===== config.mk =====
export PLATFORM = asap7
export DESIGN_NAME = wb_write_queue
export DESIGN_NICKNAME = d
export VERILOG_FILES = /design/src/rtl/wb_write_queue.sv
export SDC_FILE = /design/constraint.sdc
export NUM_CORES = 1
export LEC_CHECK = 0
export ABC_AREA = 1
export BUFFER_PORTS_ARGS = -buffer_cell BUFx2_ASAP7_75t_R
export CAP_MARGIN = 5
export CORE_AREA = 1 1 23.3 14.7
export CORNER = TC
export CTS_BUF_LIST = BUFx4_ASAP7_75t_R
export DETAILED_ROUTE_END_ITERATION = 10
export DIE_AREA = 0 0 24.3 15.7
export PLACE_DENSITY = 0.76
export SETUP_SLACK_MARGIN = 50.0
export SYNTH_ARGS = -nofsm -noshare
export SYNTH_HDL_FRONTEND = slang
export SYNTH_SLANG_ARGS = --single-unit

===== constraint.sdc =====
# times in ps, capacitances in fF
create_clock -name clk -period 410 [get_ports clk]
set_input_delay 61.5 -clock clk [delete_from_list [all_inputs] [get_ports clk]]
set_output_delay 61.5 -clock clk [all_outputs]
set_load 1 [all_outputs]

===== src/rtl/wb_write_queue.sv =====
`default_nettype none
// ============================================================================
// Module   : wb_write_queue
// Purpose  : Merges the non-stallable ALU result path and the long-latency
//            load/multiply path (valid/ready, queued in a small FIFO) into the
//            register file's single registered write port. Also reports the
//            pending-write busy flags that decode uses to stall.
// Optional : WBQ_STARVE_GUARD_EN enables a starvation guard that forces a
//            FIFO pop after STARVE_LIMIT starved cycles.
// Revision : 1.0 - initial release
// ============================================================================
module wb_write_queue #(
  parameter int ADDRESS_WIDTH = 5,
  parameter int DATA_WIDTH    = 32,
  parameter int DEPTH         = 4,
  parameter int STARVE_LIMIT  = 8
) (
  input  logic                     clk,
  input  logic                     rst,
  input  logic                     alu_valid,
  input  logic [ADDRESS_WIDTH-1:0] alu_rd,
  input  logic [DATA_WIDTH-1:0]    alu_wd,
  input  logic                     mem_valid,
  output logic                     mem_ready,
  input  logic [ADDRESS_WIDTH-1:0] mem_rd,
  input  logic [DATA_WIDTH-1:0]    mem_wd,
  output logic [ADDRESS_WIDTH-1:0] AD3,
  output logic                     WE3,
  output logic [DATA_WIDTH-1:0]    WD3,
  input  logic [ADDRESS_WIDTH-1:0] rs1,
  input  logic [ADDRESS_WIDTH-1:0] rs2,
  output logic                     rs1_busy,
  output logic                     rs2_busy,
  output logic                     stall_req,
  output logic                     empty
);

  localparam int c_pw = $clog2(DEPTH);

  logic [c_pw:0]             r_wptr;
  logic [c_pw:0]             r_rptr;
  logic [DEPTH-1:0]          r_live;
  logic [ADDRESS_WIDTH-1:0]  r_rd [DEPTH];
  logic [DATA_WIDTH-1:0]     r_wd [DEPTH];

  logic                      r_we3;
  logic [ADDRESS_WIDTH-1:0]  r_ad3;
  logic [DATA_WIDTH-1:0]     r_wd3;

  logic [c_pw-1:0]           w_widx;
  logic [c_pw-1:0]           w_ridx;
  logic                      w_full;
  logic                      w_occupied;
  logic                      w_head_live;
  logic                      w_force;
  logic                      w_alu_win;
  logic                      w_push;
  logic                      w_enq;
  logic                      w_pop;
  logic                      w_same_edge_kill;
  logic [DEPTH-1:0]          w_kill;
  logic                      w_hit1;
  logic                      w_hit2;

  assign w_widx      = r_wptr[c_pw-1:0];
  assign w_ridx      = r_rptr[c_pw-1:0];
  assign w_full      = (r_wptr[c_pw] != r_rptr[c_pw]) && (w_widx == w_ridx);
  assign w_occupied  = (r_wptr != r_rptr);
  assign w_head_live = w_occupied && r_live[w_ridx];

  assign mem_ready   = !w_full && !rst;
  assign w_push      = mem_valid && mem_ready;
  assign w_enq       = w_push && (mem_rd != '0);

  // The ALU result is younger than a concurrent mem result, so it kills it.
  assign w_alu_win        = alu_valid && (alu_rd != '0) && !w_force;
  assign w_same_edge_kill = w_alu_win && (alu_rd == mem_rd);
  assign w_pop            = w_occupied && !w_alu_win;

  for (genvar gi = 0; gi < DEPTH; gi++) begin : g_kill
    assign w_kill[gi] = w_alu_win && (r_rd[gi] == alu_rd);
  end

  // Live bits are cleared on pop so unoccupied slots never look pending.
  always_ff @(posedge clk) begin
    if (rst) begin
      r_wptr <= '0;
      r_rptr <= '0;
      r_live <= '0;
    end else begin
      r_live <= r_live & ~w_kill;
      if (w_pop) begin
        r_live[w_ridx] <= 1'b0;
        r_rptr         <= r_rptr + 1'b1;
      end
      if (w_enq) begin
        r_live[w_widx] <= !w_same_edge_kill;
        r_wptr         <= r_wptr + 1'b1;
      end
    end
  end

  always_ff @(posedge clk) begin
    if (w_enq) begin
      r_rd[w_widx] <= mem_rd;
      r_wd[w_widx] <= mem_wd;
    end
  end

  always_ff @(posedge clk) begin
    if (rst) begin
      r_we3 <= 1'b0;
      r_ad3 <= '0;
      r_wd3 <= '0;
    end else if (w_alu_win) begin
      r_we3 <= 1'b1;
      r_ad3 <= alu_rd;
      r_wd3 <= alu_wd;
    end else if (w_pop && r_live[w_ridx]) begin
      r_we3 <= 1'b1;
      r_ad3 <= r_rd[w_ridx];
      r_wd3 <= r_wd[w_ridx];
    end else begin
      r_we3 <= 1'b0;
    end
  end

  assign WE3 = r_we3;
  assign AD3 = r_ad3;
  assign WD3 = r_wd3;

  always_comb begin
    w_hit1 = 1'b0;
    w_hit2 = 1'b0;
    for (int i = 0; i < DEPTH; i++) begin
      if (r_live[i] && (r_rd[i] == rs1)) w_hit1 = 1'b1;
      if (r_live[i] && (r_rd[i] == rs2)) w_hit2 = 1'b1;
    end
  end

  // No write-through in the register file: the output register still counts.
  assign rs1_busy = (rs1 != '0) && (w_hit1 || (r_we3 && (r_ad3 == rs1)));
  assign rs2_busy = (rs2 != '0) && (w_hit2 || (r_we3 && (r_ad3 == rs2)));
  assign empty    = ~|r_live;

`ifdef WBQ_STARVE_GUARD_EN
  localparam int c_cw = $clog2(STARVE_LIMIT + 1);
  localparam logic [c_cw-1:0] c_limit = c_cw'(STARVE_LIMIT);

  logic [c_cw-1:0] r_starve;
  logic            r_stall;
  logic            r_force;

  // stall_req warns decode one cycle ahead; the following cycle pops by force.
  always_ff @(posedge clk) begin
    if (rst) begin
      r_starve <= '0;
      r_stall  <= 1'b0;
      r_force  <= 1'b0;
    end else begin
      r_stall <= 1'b0;
      r_force <= r_stall && !w_pop;
      if (w_pop || empty) begin
        r_starve <= '0;
      end else if (w_head_live && w_alu_win && (r_starve != c_limit)) begin
        r_starve <= r_starve + 1'b1;
        if (r_starve == c_limit - 1'b1) r_stall <= 1'b1;
      end
    end
  end

  assign w_force   = r_force;
  assign stall_req = r_stall;
`else
  logic w_unused_starve_limit;

  assign w_unused_starve_limit = (STARVE_LIMIT > 0);
  assign w_force               = 1'b0;
  assign stall_req             = 1'b0;
`endif

endmodule
`default_nettype wire


# Word level (Yosys, flattened, before mapping)
# Memory sizes are Yosys's and may differ from the RTL's. A register that Yosys moved wholly into a read port is not among the register bits.
# Index checks and enable logic that the tools add are counted.
[word_totals] regBits=48 ram_bits=148 input_bits=88 output_inout_bits=43 wordCells=105 mem_count=2
[memory_table] memory="r_wd" depth=4 word_bits=32 read_ports=1 rd_ports_with_merged_regs=1 wr=1 line="44" text="logic [DATA_WIDTH-1:0] r_wd [DEPTH];"
[memory_table] memory="r_rd" depth=4 word_bits=5 read_ports=5 rd_ports_with_merged_regs=1 wr=1 line="43" text="logic [ADDRESS_WIDTH-1:0] r_rd [DEPTH];"
[classes] add_sub_neg=2 order_cmp=4 eq_ne=18 n_mux=30 n_bitwise=4 n_reduce_logical=39
[ops] cell="$eq 5x5->1" count=15
[ops] cell="$mux 32" count=2
[ops] cell="$logic_and 1x1->1" count=26
[ops] cell="$reduce_bool 5->1" count=4
[ops] cell="$mux 1" count=15
[ops] cell="$mux 4" count=3
[ops] cell="$mux 5" count=2
[ops] cell="$and 4x4->4" count=2
[ops] cell="$mux 2" count=4
[ops] cell="$not 4->4" count=2
[ops] cell="$add 3x1->3 const B" count=2
[ops] cell="$lt 2x3->1 const B" count=2
[ops] cell="$logic_not 1->1" count=5
[ops] cell="$bwmux 4" count=1
[ops] cell="$demux 1 s2" count=2
[ops] cell="$ge 2x1->1 const B" count=2
[ops] cell="$reduce_or 4->1" count=1
[ops] cell="$ne 3x3->1" count=1
[ops] cell="$bmux 1 s2" count=1
[ops] cell="$eq 2x2->1" count=1
[ops] cell="$logic_or 1x1->1" count=2
[ops] cell="$reduce_bool 2->1" count=1
[ops] cell="$ne 1x1->1" count=1

# Logic depth before layout (Yosys ltp)
# Gate-level depths: netlist (run 1).
[logic_depth] word_depth=10 mapped_depth=10 depth_no_buf=7

# Least setup slack after synthesis (run 1)
# Ideal clock, no wire load.
[synth_path] path_kind="input to register" startpoint="input mem_rd[0]" endpoint="memory r_wd[3][10]" setup_time_ps=21.2 arrival_time_ps=267.3 required_ps=388.8 path_slack_ps=121.4 cell_stages=7 path_buffers=3 path_cell_list="BUFx2 > OR3x1 > OAI21x1 > NOR3x1 > BUFx3 > BUFx3 > OAI21x1"
[synth_via] elab_chain_cells=4
[synth_rtl] element="from (decl)" line="25" text="input logic [ADDRESS_WIDTH-1:0] mem_rd,"
[synth_rtl] element="$reduce_bool 5->1" line="73" text="assign w_enq = w_push && (mem_rd != '0);"
[synth_rtl] element="$logic_and 1x1->1" line="73"
[synth_rtl] element="$mux 1" line="104" text="if (w_enq) begin"
[synth_rtl] element="$mux 1 (implied by the code)" line="106" text="r_wd[w_widx] <= mem_wd;"
[synth_rtl] element="to (decl)" line="44"
# Every way passes these cells.

==> results by group, run 1 <==
STA
  – Max-slew headroom: 36.73%
  – Slew Viols, Final: 0
  – RSZ-0062 raised after global routing: true
  – Measured slew at the worst slew-check pin: around 200 ps
  – Clock skew: 6.441 ps
  – FMAX: between 2 and 3 GHz
  – Shortest period the worst path allows: 355.3 ps
  – Fin Setup TNS: 0 ps
  – Final setup violating endpoints: 0
  – Hold Fails Final Rpt: 0
  – Crit share post-route: 86.66%

Final layout
  – Post-route cell area: between 150 and 200 um2
  – Area grow syn2layout: 7.700%
  – Nets@finish: 1427
  – Layout cell share with drive strength beyond 1: between 30% and 40%
  – Diodes inserted: 0

Synthesis
  – Area contributors post-synth: DFFHQNx1 36%, OAI21x1 14%, NAND2x1 9.1%, AND2x2 6.1%, NOR2x1 5.8%
  – Ys Warns: 1
  – Flops & latches, synth: 198
  – Post-synthesis cell count: 1238
  – Post-synth top cells: 198 x DFFHQNx1, 189 x OAI21x1, 168 x NAND2x1, 113 x AND2x2, 108 x NOR2x1
  – Mean post-synth cell area: 0.1311 um2
  – Post-synth ARST share: 0%
  – Synth top area share: 35.58%
  – Mapped Area: 162.3 um2
  – Top_reg_cell synth: DFFHQNx1
  – Cell with the most instances after synthesis: DFFHQNx1
  – Synth Net Count: 1326
  – Post-synth top area cell: DFFHQNx1
  – Post-synth cell types: 24
  – Seq/Total Area, Yosys: 35.58%

Power and ir drop
  – Pwr/cell area: approximately 10000 nW/um2
  – Lkg Pwr: 0.1475 uW
  – Peak supply drop: a little under 3000 uV

Place
  – # port buffers: around 130
  – HPWL Detailed: 2346 um
  – Routability cong.: 0.5797
  – Post-DP Area: 168.4 um2

Clocking
  – Sink Count: 198
  – Clk Latency, worst-skew pair: 82 ps
  – Worst-case clock buffer depth: 2
  – H-tree levels: 4
  – Root Driver: BUFx4
  – CTS buffer count: 17
  – CTS tree: done
  – Clock transition at path regs: 31 ps

Worst setup path
  – Worst Path Buf+Inv: 1
  – Largest stage delay on the critical path: 82 ps
  – CP Cell Sequence: XOR2x2 > AND4x1 > NOR2x1 > AOI21x1 > BUFx3
  – CP delay by family, top: flip-flops
  – Reg-to-Reg End: r_wd[0][30]
  – Crit path required time: between 300 and 400 ps
  – R2r setup slk: 66 ps
  – Setup crit start kind: flop
  – Worst r2r src: r_rptr[1]
  – Critical Path End Type: output pin
  – Kind of critical path: flop to output pin
  – Max FO, Critical Path: 5
  – Slowest cell on the critical path: DFFHQNx1
  – CP arrival: 294 ps
  – CP Depth: 5
  – Worst r2r path cells: 7

Drt
  – Vias/cell: about 7.4
  – Top layer in use: M5
  – M4 wire length: 364 um
  – Initial DRC count: 138
  – # DRC: 0
  – DRT Wirelength: 3293 um
  – DR WL M3: 1414 um
  – ANT nets after route: 0
  – WL M2: 1414 um
  – Drt wl/cell: between 2 and 2.5 um
  – Router iterations before antenna repair: 4
  – Vias: roughly 11k

Floorplan
  – I/O Pins: 131
  – Core box area: between 300 and 400 um2
  – Die area: 381.5 um2
  – Chip Width: 24.30 um
  – Initial core utilization: 54.03%
  – Row count: 50
  – Die Y-Extent: 15.70 um

Min path
  – Worst hold path endpoint: r_wd[2][26]
  – Hold path cells: 3
  – Worst Hold Class: primary input to flop
  – Min-delay src: mem_wd[26]

Status
  – Outcome: complete, no violations

GRT
  – GR Util All Layers: about a tenth
  – Largest net degree at the start of global routing: 76
  – Congestion Overflow GR: 0
  – First-pass GRT wire length: 5103 um
  – Vias in the first global route: 9817

Flow run
  – Max-cap check violation count: 0
worst reg2reg max path, stage by stage, from the launching register on:
cell and delay [ps]:
DFFHQNx2 85, XNOR2x2 39, NAND2x1 11, OAI21x1 36, NOR3x1 29, BUFx6f 52, NAND2x1 69, OAI21x1 16
cell usage in the layout (no fill, tap or decap), types with 18 or more instances in the layout:
master	synthesis	routed
OAI21x1	189	189
DFFHQNx1	198	178
NAND2x1	168	167
BUFx2	63	135
AND2x2	113	113
NOR2x1	108	108
AO21x1	105	105
INVx1	61	58
XOR2x2	49	49
BUFx3	27	39
OAI22x1	33	33
XNOR2x2	32	32
AOI21x1	24	24
DFFHQNx2	0	20
BUFx4	0	18
state kept, by name, indices dropped and copies added (netlist names), named ones only:
signal / count
WE3: 1
AD3: 5
r_wd: 128
r_wptr: 3
r_rd: 20
WD3: 32
r_live: 4
r_rptr: 3
through the flow:
step                      utilization, %  setup slack, ps  total power, uW  std cells  hold slack (ps)
final                              58.19            54.69             1780       1452            5.875
after global routing               58.19            42.28             1835       1452           0.5353
after CTS                          57.17            40.13             1748       1420           0.9117
after detailed placement           56.08            64.91             1474       1387            51.15
after global placement             56.08            72.14             1467       1387            50.61
after floorplan                        -            121.4             1390       1238            49.36
logic make-up after synthesis:
group | Yosys count | synth area share [%]
AOI/OAI and AO/OA | 362 | 24.94
xor gates and xnor gates | 81 | 8.005
buffers and inverters | 162 | 6.864
DFF | 198 | 35.58
other | 1 | 0.02695
and+or+nand+nor | 434 | 24.58
power by group:
| part | leakage (uW) | internal, uW | switching (uW) |
|---|---|---|---|
| clock network | 0.00326 | 92.2 | 203 |
| logic | 0.0985 | 320 | 267 |
| registers | 0.0458 | 787 | 111 |
| total | 0.148 | 1200 | 581 |
metal layers:
| metal | up-vias | global-route usage (%) |
|---|---|---|
| M7 | - | 0 |
| M6 | 0 | 0 |
| M5 | 0 | 2.490 |
| M4 | 105 | 4.035 |
| M3 | 588 | 18.54 |
| M2 | 5849 | 27.13 |
| M1 | 4217 | - |
cell type report:
cell class,count,area (um2)
Clock buffer,18,1.837
Inverter,61,2.712
Sequential cell,198,58.03
Timing Repair Buffer,183,14.57
Tap cell,100,2.916
Clock inverter,14,1.254
Tie cell,1,0.04374
Multi-Input combinational cell,877,93.41
Fill cell,1514,125.6
repair_timing:
item,CTS,global route
pin swaps,1,9
hold endpoints to repair,0,17
setup endpoints to repair,3,15
hold buffers,0,8
setup buffers,1,24
cloned,0,0
gates resized for setup,7,15
worst max-delay path by stage:
stage               start           to  slack (ps)
3_5_place_dp    r_rptr[0]      WD3[17]          65
2_1_floorplan   mem_rd[0]  r_wd[3][10]         121
6_report       r_rd[1][4]     rs1_busy          55
3_3_place_gp    r_rptr[0]       WD3[8]          72
5_1_grt        r_rd[1][3]     rs1_busy          42
4_1_cts        r_rd[0][2]     rs1_busy          40
Note: power is estimated with default switching activity, not from simulation.
==> run 2: changes to the inputs <==
CELL_PAD_IN_SITES_DETAIL_PLACEMENT = 1   (was default)
CELL_PAD_IN_SITES_GLOBAL_PLACEMENT = 2   (was default)
CORE_AREA = 1 1 25.9 16.2   (was 1 1 23.3 14.7)
DIE_AREA = 0 0 26.9 17.2   (was 0 0 24.3 15.7)
PLACE_DENSITY = default   (was 0.76)
PLACE_DENSITY_LB_ADDON = 0.1   (was default)
==> results by group, run 2 (same netlist as run 1, synthesis figures left out) <==
Worst setup path
  – Critical Path End Type: flop
  – Kind of critical path: flop to flop
  – Setup crit start kind: flop
  – Slowest cell on the critical path: DFFHQNx2
  – Reg-to-Reg End: r_wd[2][18]
  – Largest stage delay on the critical path: 85 ps (+3 ps)
  – Worst r2r src: r_rptr[1]
  – R2r setup slk: 53 ps (-14 ps)
  – CP arrival: 431 ps (+138 ps)
  – Crit path required time: 484 ps (+136 ps)
  – Max FO, Critical Path: 55 (+50)
  – CP startpoint: r_rptr[1]
  – Worst r2r path cells: 7 (unchanged)
  – CP Cell Sequence: XNOR2x2 > NAND2x1 > OAI21x1 > NOR3x1 > BUFx10 > NAND2x1 > OAI21x1

Drt
  – DRT Wirelength: 3805 um (+16%)
  – Vias: 11.00k (+2.2%)
  – Drt wl/cell: 2.562 um (+13%)
  – Router iterations before antenna repair: 4 (unchanged)
  – # DRC: 0 (unchanged)
  – Vias/cell: 7.405 (about the same)
  – ANT nets after route: 0 (unchanged)
  – Initial DRC count: 152 (+10%)

Clocking
  – Worst-case clock buffer depth: 2 (unchanged)
  – Clk Latency, worst-skew pair: 81 ps (about the same)
  – Clock transition at path regs: 32 ps (about the same)
  – Root Driver: BUFx4
  – CTS buffer count: 17 (unchanged)
  – Sink Count: 198 (unchanged)
  – H-tree levels: 4 (unchanged)
  – CTS tree: done

Place
  – Routability cong.: 0.5567 (-4.0%)
  – # port buffers: 129 (unchanged)
  – HPWL Detailed: 2739 um (+17%)
  – Setup WS pre-CTS: 53.05 ps (-11.86 ps)

Floorplan
  – Chip Width: 26.90 um (+11%)
  – Die Y-Extent: 17.20 um (+9.6%)
  – Initial core utilization: 43.21% (-11 points)
  – Core box area: 375.6 um2 (+25%)
  – I/O Pins: 131 (unchanged)
  – Die area: 462.7 um2 (+21%)
  – Row count: 56 (+12%)

STA
  – Hold Fails Final Rpt: 0 (unchanged)
  – Slew Viols, Final: 0 (unchanged)
  – Crit share post-route: 87.13% (+0.47 points)
  – Shortest period the worst path allows: 357.2 ps (+1.918 ps)
  – Fin Setup TNS: 0 ps (unchanged)
  – Clock skew: 6.770 ps (+0.3287 ps)
  – Final setup violating endpoints: 0 (unchanged)
  – FMAX: 2.799 GHz (-0.54%)
  – Measured slew at the worst slew-check pin: 220.1 ps (+17.59 ps)
  – RSZ-0062 raised after global routing: true
  – Worst setup margin: 52.78 ps (-1.919 ps)
  – Max-slew headroom: 31.23% (-5.5 points)

Min path
  – Hold path cells: 3 (unchanged)
  – Worst Hold Class: primary input to flop
  – Min-delay src: mem_wd[7]
  – Worst hold path endpoint: r_wd[3][7]

Power and ir drop
  – Pwr/cell area: 10110 nW/um2 (-0.75%)
  – Lkg Pwr: 0.1524 uW (+3.3%)
  – Peak supply drop: 2550 uV (-14%)

Final layout
  – Final core occ: 47.23% (-11 points)
  – Number of flip-flops under the largest register name: 128 (unchanged)
  – Diodes inserted: 0 (unchanged)
  – Nets@finish: 1448 (+1.5%)
  – Commonest cells after routing, fill and taps aside: 189 x OAI21x1, 176 x DFFHQNx1, 166 x NAND2x1
  – Layout cell share with drive strength beyond 1: 33.58% (+1.3 points)
  – Largest Register: r_wd
  – Area grow syn2layout: 9.318%
  – Fillers: 2463 (+63%)
  – Most common cell after layout, fill and taps aside: OAI21x1

Flow run
  – Max-cap check violation count: 0 (unchanged)

GRT
  – GR Util All Layers: 10.07% (-0.56 points)
  – First-pass GRT wire length: 5786 um (+13%)
  – Congestion Overflow GR: 0 (unchanged)
  – Largest net degree at the start of global routing: 56 (-26%)
  – Vias in the first global route: 10.32k (+5.1%)

Status
  – Outcome: complete, no violations
==> run 2: cell types whose count changed in the layout (fill, tap and decap cells not counted), sizes merged <==
cell | previous run | this run
BUF | 201 | 222
==> run 2: what timing repair did <==
item / 4_1_cts / 5_1_grt
hold endpoints to repair: 0 / 19
pin swaps: 1 / 13
resized for setup: 15 / 10
hold buffers: 0 / 9
setup buffers: 8 / 21
endpoints found under the setup margin: 3 / 19
==> run 2: worst max-delay path by stage <==
stage	endpoint	slack, ps	depth (start not counted)
floorplan	r_wd[3][10]	121	7
global placement	r_wd[1][7]	62	7
detailed placement	r_wd[1][8]	53	7
CTS	rs2_busy	45	6
global route	rs2_busy	43	6
finish	r_wd[2][18]	53	7
==> run 2: per-layer routing <==
metal / global-route usage, % / routed length (um)
M7: 0 / 0
M6: 0 / 0
M5: 2.092 / 96
M4: 3.083 / 282
M3: 16.85 / 1541
M2: 27.63 / 1885
==> run 2: report_power, final <==
part	switching (uW)	total (uW)	internal (uW)	leakage, uW
combinational	279	600	321	0.103
clock	205	297	92.6	0.00329
sequential	109	896	787	0.0459
==> run 2: through the flow <==
step           hold WS [ps]  power (uW)  cell area [um2]  cells
6_report              6.890        1794            177.4   1485
5_1_grt              0.3244        1857            177.4   1485
4_1_cts              0.7534        1779            174.7   1455
3_5_place_dp          51.08        1488            170.6   1415
3_3_place_gp          50.60        1484            170.6   1415
2_1_floorplan         49.36        1390            162.3   1238
==> run 2: layout make-up <==
| class | count | area, um2 | share of cell area [%] |
|---|---|---|---|
| clock buffer | 18 | 1.837 | 1.036 |
| clock inverter | 14 | 1.268 | 0.7150 |
| inverter | 61 | 2.712 | 1.529 |
| multi-input combinational | 877 | 93.47 | 52.69 |
| sequential | 198 | 58.06 | 32.73 |
| tap | 112 | 3.266 | 1.841 |
| tie | 1 | 0.04374 | 0.02466 |
| timing repair buffer | 204 | 16.74 | 9.435 |
==> run 2: critical path: cells and delay by family (launching register included) <==
kind / cells / cell delay [ps]
flops: 1 / 85
compound gates: 2 / 52
simple gates: 3 / 83
xor+xnor: 1 / 38
buf+inv: 1 / 38
==> run 3: changes to the inputs <==
CORE_AREA = 1 1 16.8 24.9   (was 1 1 25.9 16.2)
DIE_AREA = 0 0 17.8 25.9   (was 0 0 26.9 17.2)
==> results by group, run 3 (same netlist as run 1, synthesis figures left out) <==
Final layout
  – Most common cell after layout, fill and taps aside: OAI21x1
  – Diodes inserted: 0 (unchanged)
  – Largest Register: r_wd
  – Layout cell share with drive strength beyond 1: 32.77% (-0.80 points)
  – Non-Filler Instances: 1540 (+3.7%)
  – Number of flip-flops under the largest register name: 128 (unchanged)
  – Nets@finish: 1439 (-0.62%)
  – Commonest cells after routing, fill and taps aside: 189 x OAI21x1, 178 x DFFHQNx1, 168 x NAND2x1
  – Area grow syn2layout: 9.659%

Clocking
  – H-tree levels: 4 (unchanged)
  – CTS tree: done
  – Worst-case clock buffer depth: 2 (unchanged)
  – Clk Latency, worst-skew pair: 82 ps (about the same)
  – CTS buffer count: 17 (unchanged)
  – Root Driver: BUFx4
  – Sink Count: 198 (unchanged)
  – Clock transition at path regs: 33 ps (about the same)

Worst setup path
  – Worst r2r src: r_wptr[1]
  – Worst Path Buf+Inv: 1 (unchanged)
  – CP arrival: 293 ps (-138 ps)
  – Max FO, Critical Path: 5 (-91%)
  – Setup crit start kind: flop
  – CP delay by family, top: flip-flops
  – R2r setup slk: 63 ps (+10 ps)
  – Worst r2r path cells: 7 (unchanged)
  – Kind of critical path: flop to output pin
  – Crit path required time: 349 ps (-136 ps)
  – CP Cell Sequence: XNOR2x2 > OR3x1 > NOR2x1 > NOR3x1 > AOI21x1 > BUFx2
  – Slowest cell on the critical path: DFFHQNx2
  – Critical Path End Type: output pin
  – Reg-to-Reg End: r_wd[3][22]
  – Largest stage delay on the critical path: 75 ps (-10 ps)

STA
  – FMAX: 2.821 GHz (+0.79%)
  – Final setup violating endpoints: 0 (unchanged)
  – Crit share post-route: 86.45% (-0.68 points)
  – Max-slew headroom: 32.00% (+0.77 points)
  – RSZ-0062 raised after global routing: true
  – Measured slew at the worst slew-check pin: 217.6 ps (-2.449 ps)
  – Fin Setup TNS: 0 ps (unchanged)
  – Slew Viols, Final: 0 (unchanged)
  – Hold Fails Final Rpt: 0 (unchanged)
  – Shortest period the worst path allows: 354.4 ps (-2.784 ps)
  – Clock skew: 7.358 ps (+0.5882 ps)

Power and ir drop
  – Lkg Pwr: 0.1493 uW (-2.0%)
  – Peak supply drop: 2971 uV (+17%)
  – Pwr/cell area: 10100 nW/um2 (about the same)

Drt
  – Initial DRC count: 72 (-53%)
  – M4 wire length: 209 um (-26%)
  – Drt wl/cell: 2.381 um (-7.1%)
  – # DRC: 0 (unchanged)
  – DR WL M3: 1970 um (+28%)
  – Router iterations before antenna repair: 3 (-1)
  – WL M2: 1408 um (-25%)
  – DRT Wirelength: 3667 um (-3.6%)
  – ANT nets after route: 0 (unchanged)
  – Vias/cell: 6.855 (-7.4%)
  – Vias: 10.56k (-4.0%)

Place
  – # port buffers: 129 (unchanged)
  – HPWL Detailed: 2647 um (-3.4%)
  – Routability cong.: 0.5680 (+2.0%)
  – Inst Count DP: 1468 (+3.7%)

Status
  – Outcome: complete, no violations

Floorplan
  – Row count: 88 (+57%)
  – I/O Pins: 131 (unchanged)
  – Die area: 461.0 um2 (-0.36%)
  – Die Y-Extent: 25.90 um (+51%)
  – Core box area: 374.6 um2 (-0.25%)
  – Chip Width: 17.80 um (-34%)
  – Initial core utilization: 43.31% (+0.11 points)

GRT
  – Congestion Overflow GR: 0 (unchanged)
  – First-pass GRT wire length: 5597 um (-3.3%)
  – Vias in the first global route: 10.17k (-1.4%)
  – Largest net degree at the start of global routing: 49 (-13%)
  – GR Util All Layers: 9.743% (-0.32 points)

Min path
  – Worst hold path endpoint: r_wd[0][24]
  – Worst Hold Class: primary input to flop
  – Hold path cells: 3 (unchanged)
  – Min-delay src: mem_wd[24]

Flow run
  – Max-cap check violation count: 0 (unchanged)
==> run 3: timing repair <==
item                                    in CTS  in global routing
hold endpoints to repair                    25                  7
endpoints found under the setup margin       3                  2
hold buffers                                 8                  3
gates resized for setup                      5                 14
pin swaps                                    1                  6
setup buffers                                1                 28
==> run 3: worst reg2reg max path, stage by stage (launching register included) <==
cell,delay (ps)
DFFHQNx2,84
XNOR2x2,38
NAND2x1,10
OAI21x1,36
NOR3x1,30
BUFx6f,33
NAND2x1,93
OAI21x1,16
==> run 3: power by group <==
| part | internal, uW | leakage, uW | switching (uW) |
|---|---|---|---|
| Combinational | 320 | 0.0999 | 275 |
| Clock | 96.8 | 0.00364 | 211 |
| Sequential | 787 | 0.0458 | 109 |
==> run 3: through the flow <==
stage	power, uW	cell area [um2]	hold slack, ps	setup slack (ps)	util [%]
floorplan	1390	162.3	49.36	121.4	-
global placement	1479	171.0	50.59	75.41	45.65
detailed placement	1486	171.0	51.07	69.29	45.65
CTS	1778	175.0	0.005267	37.06	46.72
global route	1861	177.9	0.5480	41.56	47.50
finish	1798	177.9	5.732	55.56	47.50
==> run 3: layout make-up <==
cell class,instances,area (um2)
fillers,2489,196.7
multi-input cells,877,93.36
repair buffers,195,15.43
clock inverters,14,1.429
inverters,61,2.697
flip-flops and latches,198,58.03
tie cells,1,0.04374
well taps,176,5.132
clock buffers,18,1.837
==> run 3: how the worst max path moves through the flow <==
stage	from	endpoint	slack [ps]	depth (start not counted)
detailed placement	alu_rd[4]	r_rptr[0]	69	7
global route	r_rd[0][2]	rs1_busy	42	6
global placement	alu_rd[4]	r_rptr[0]	75	7
CTS	r_rd[0][1]	rs1_busy	37	6
finish	r_rd[0][2]	rs1_busy	56	6
floorplan	mem_rd[0]	r_wd[3][10]	121	7
==> run 3: layer usage <==
layer | vias up | GRT usage [%] | share of wire, %
M1 | 4241 | - | -
M2 | 5920 | 20.19 | 38
M3 | 334 | 22.00 | 54
M4 | 60 | 2.495 | 5.7
M5 | 2 | 2.183 | 2.1
M6 | 0 | 0 | 0
M7 | - | 0 | 0
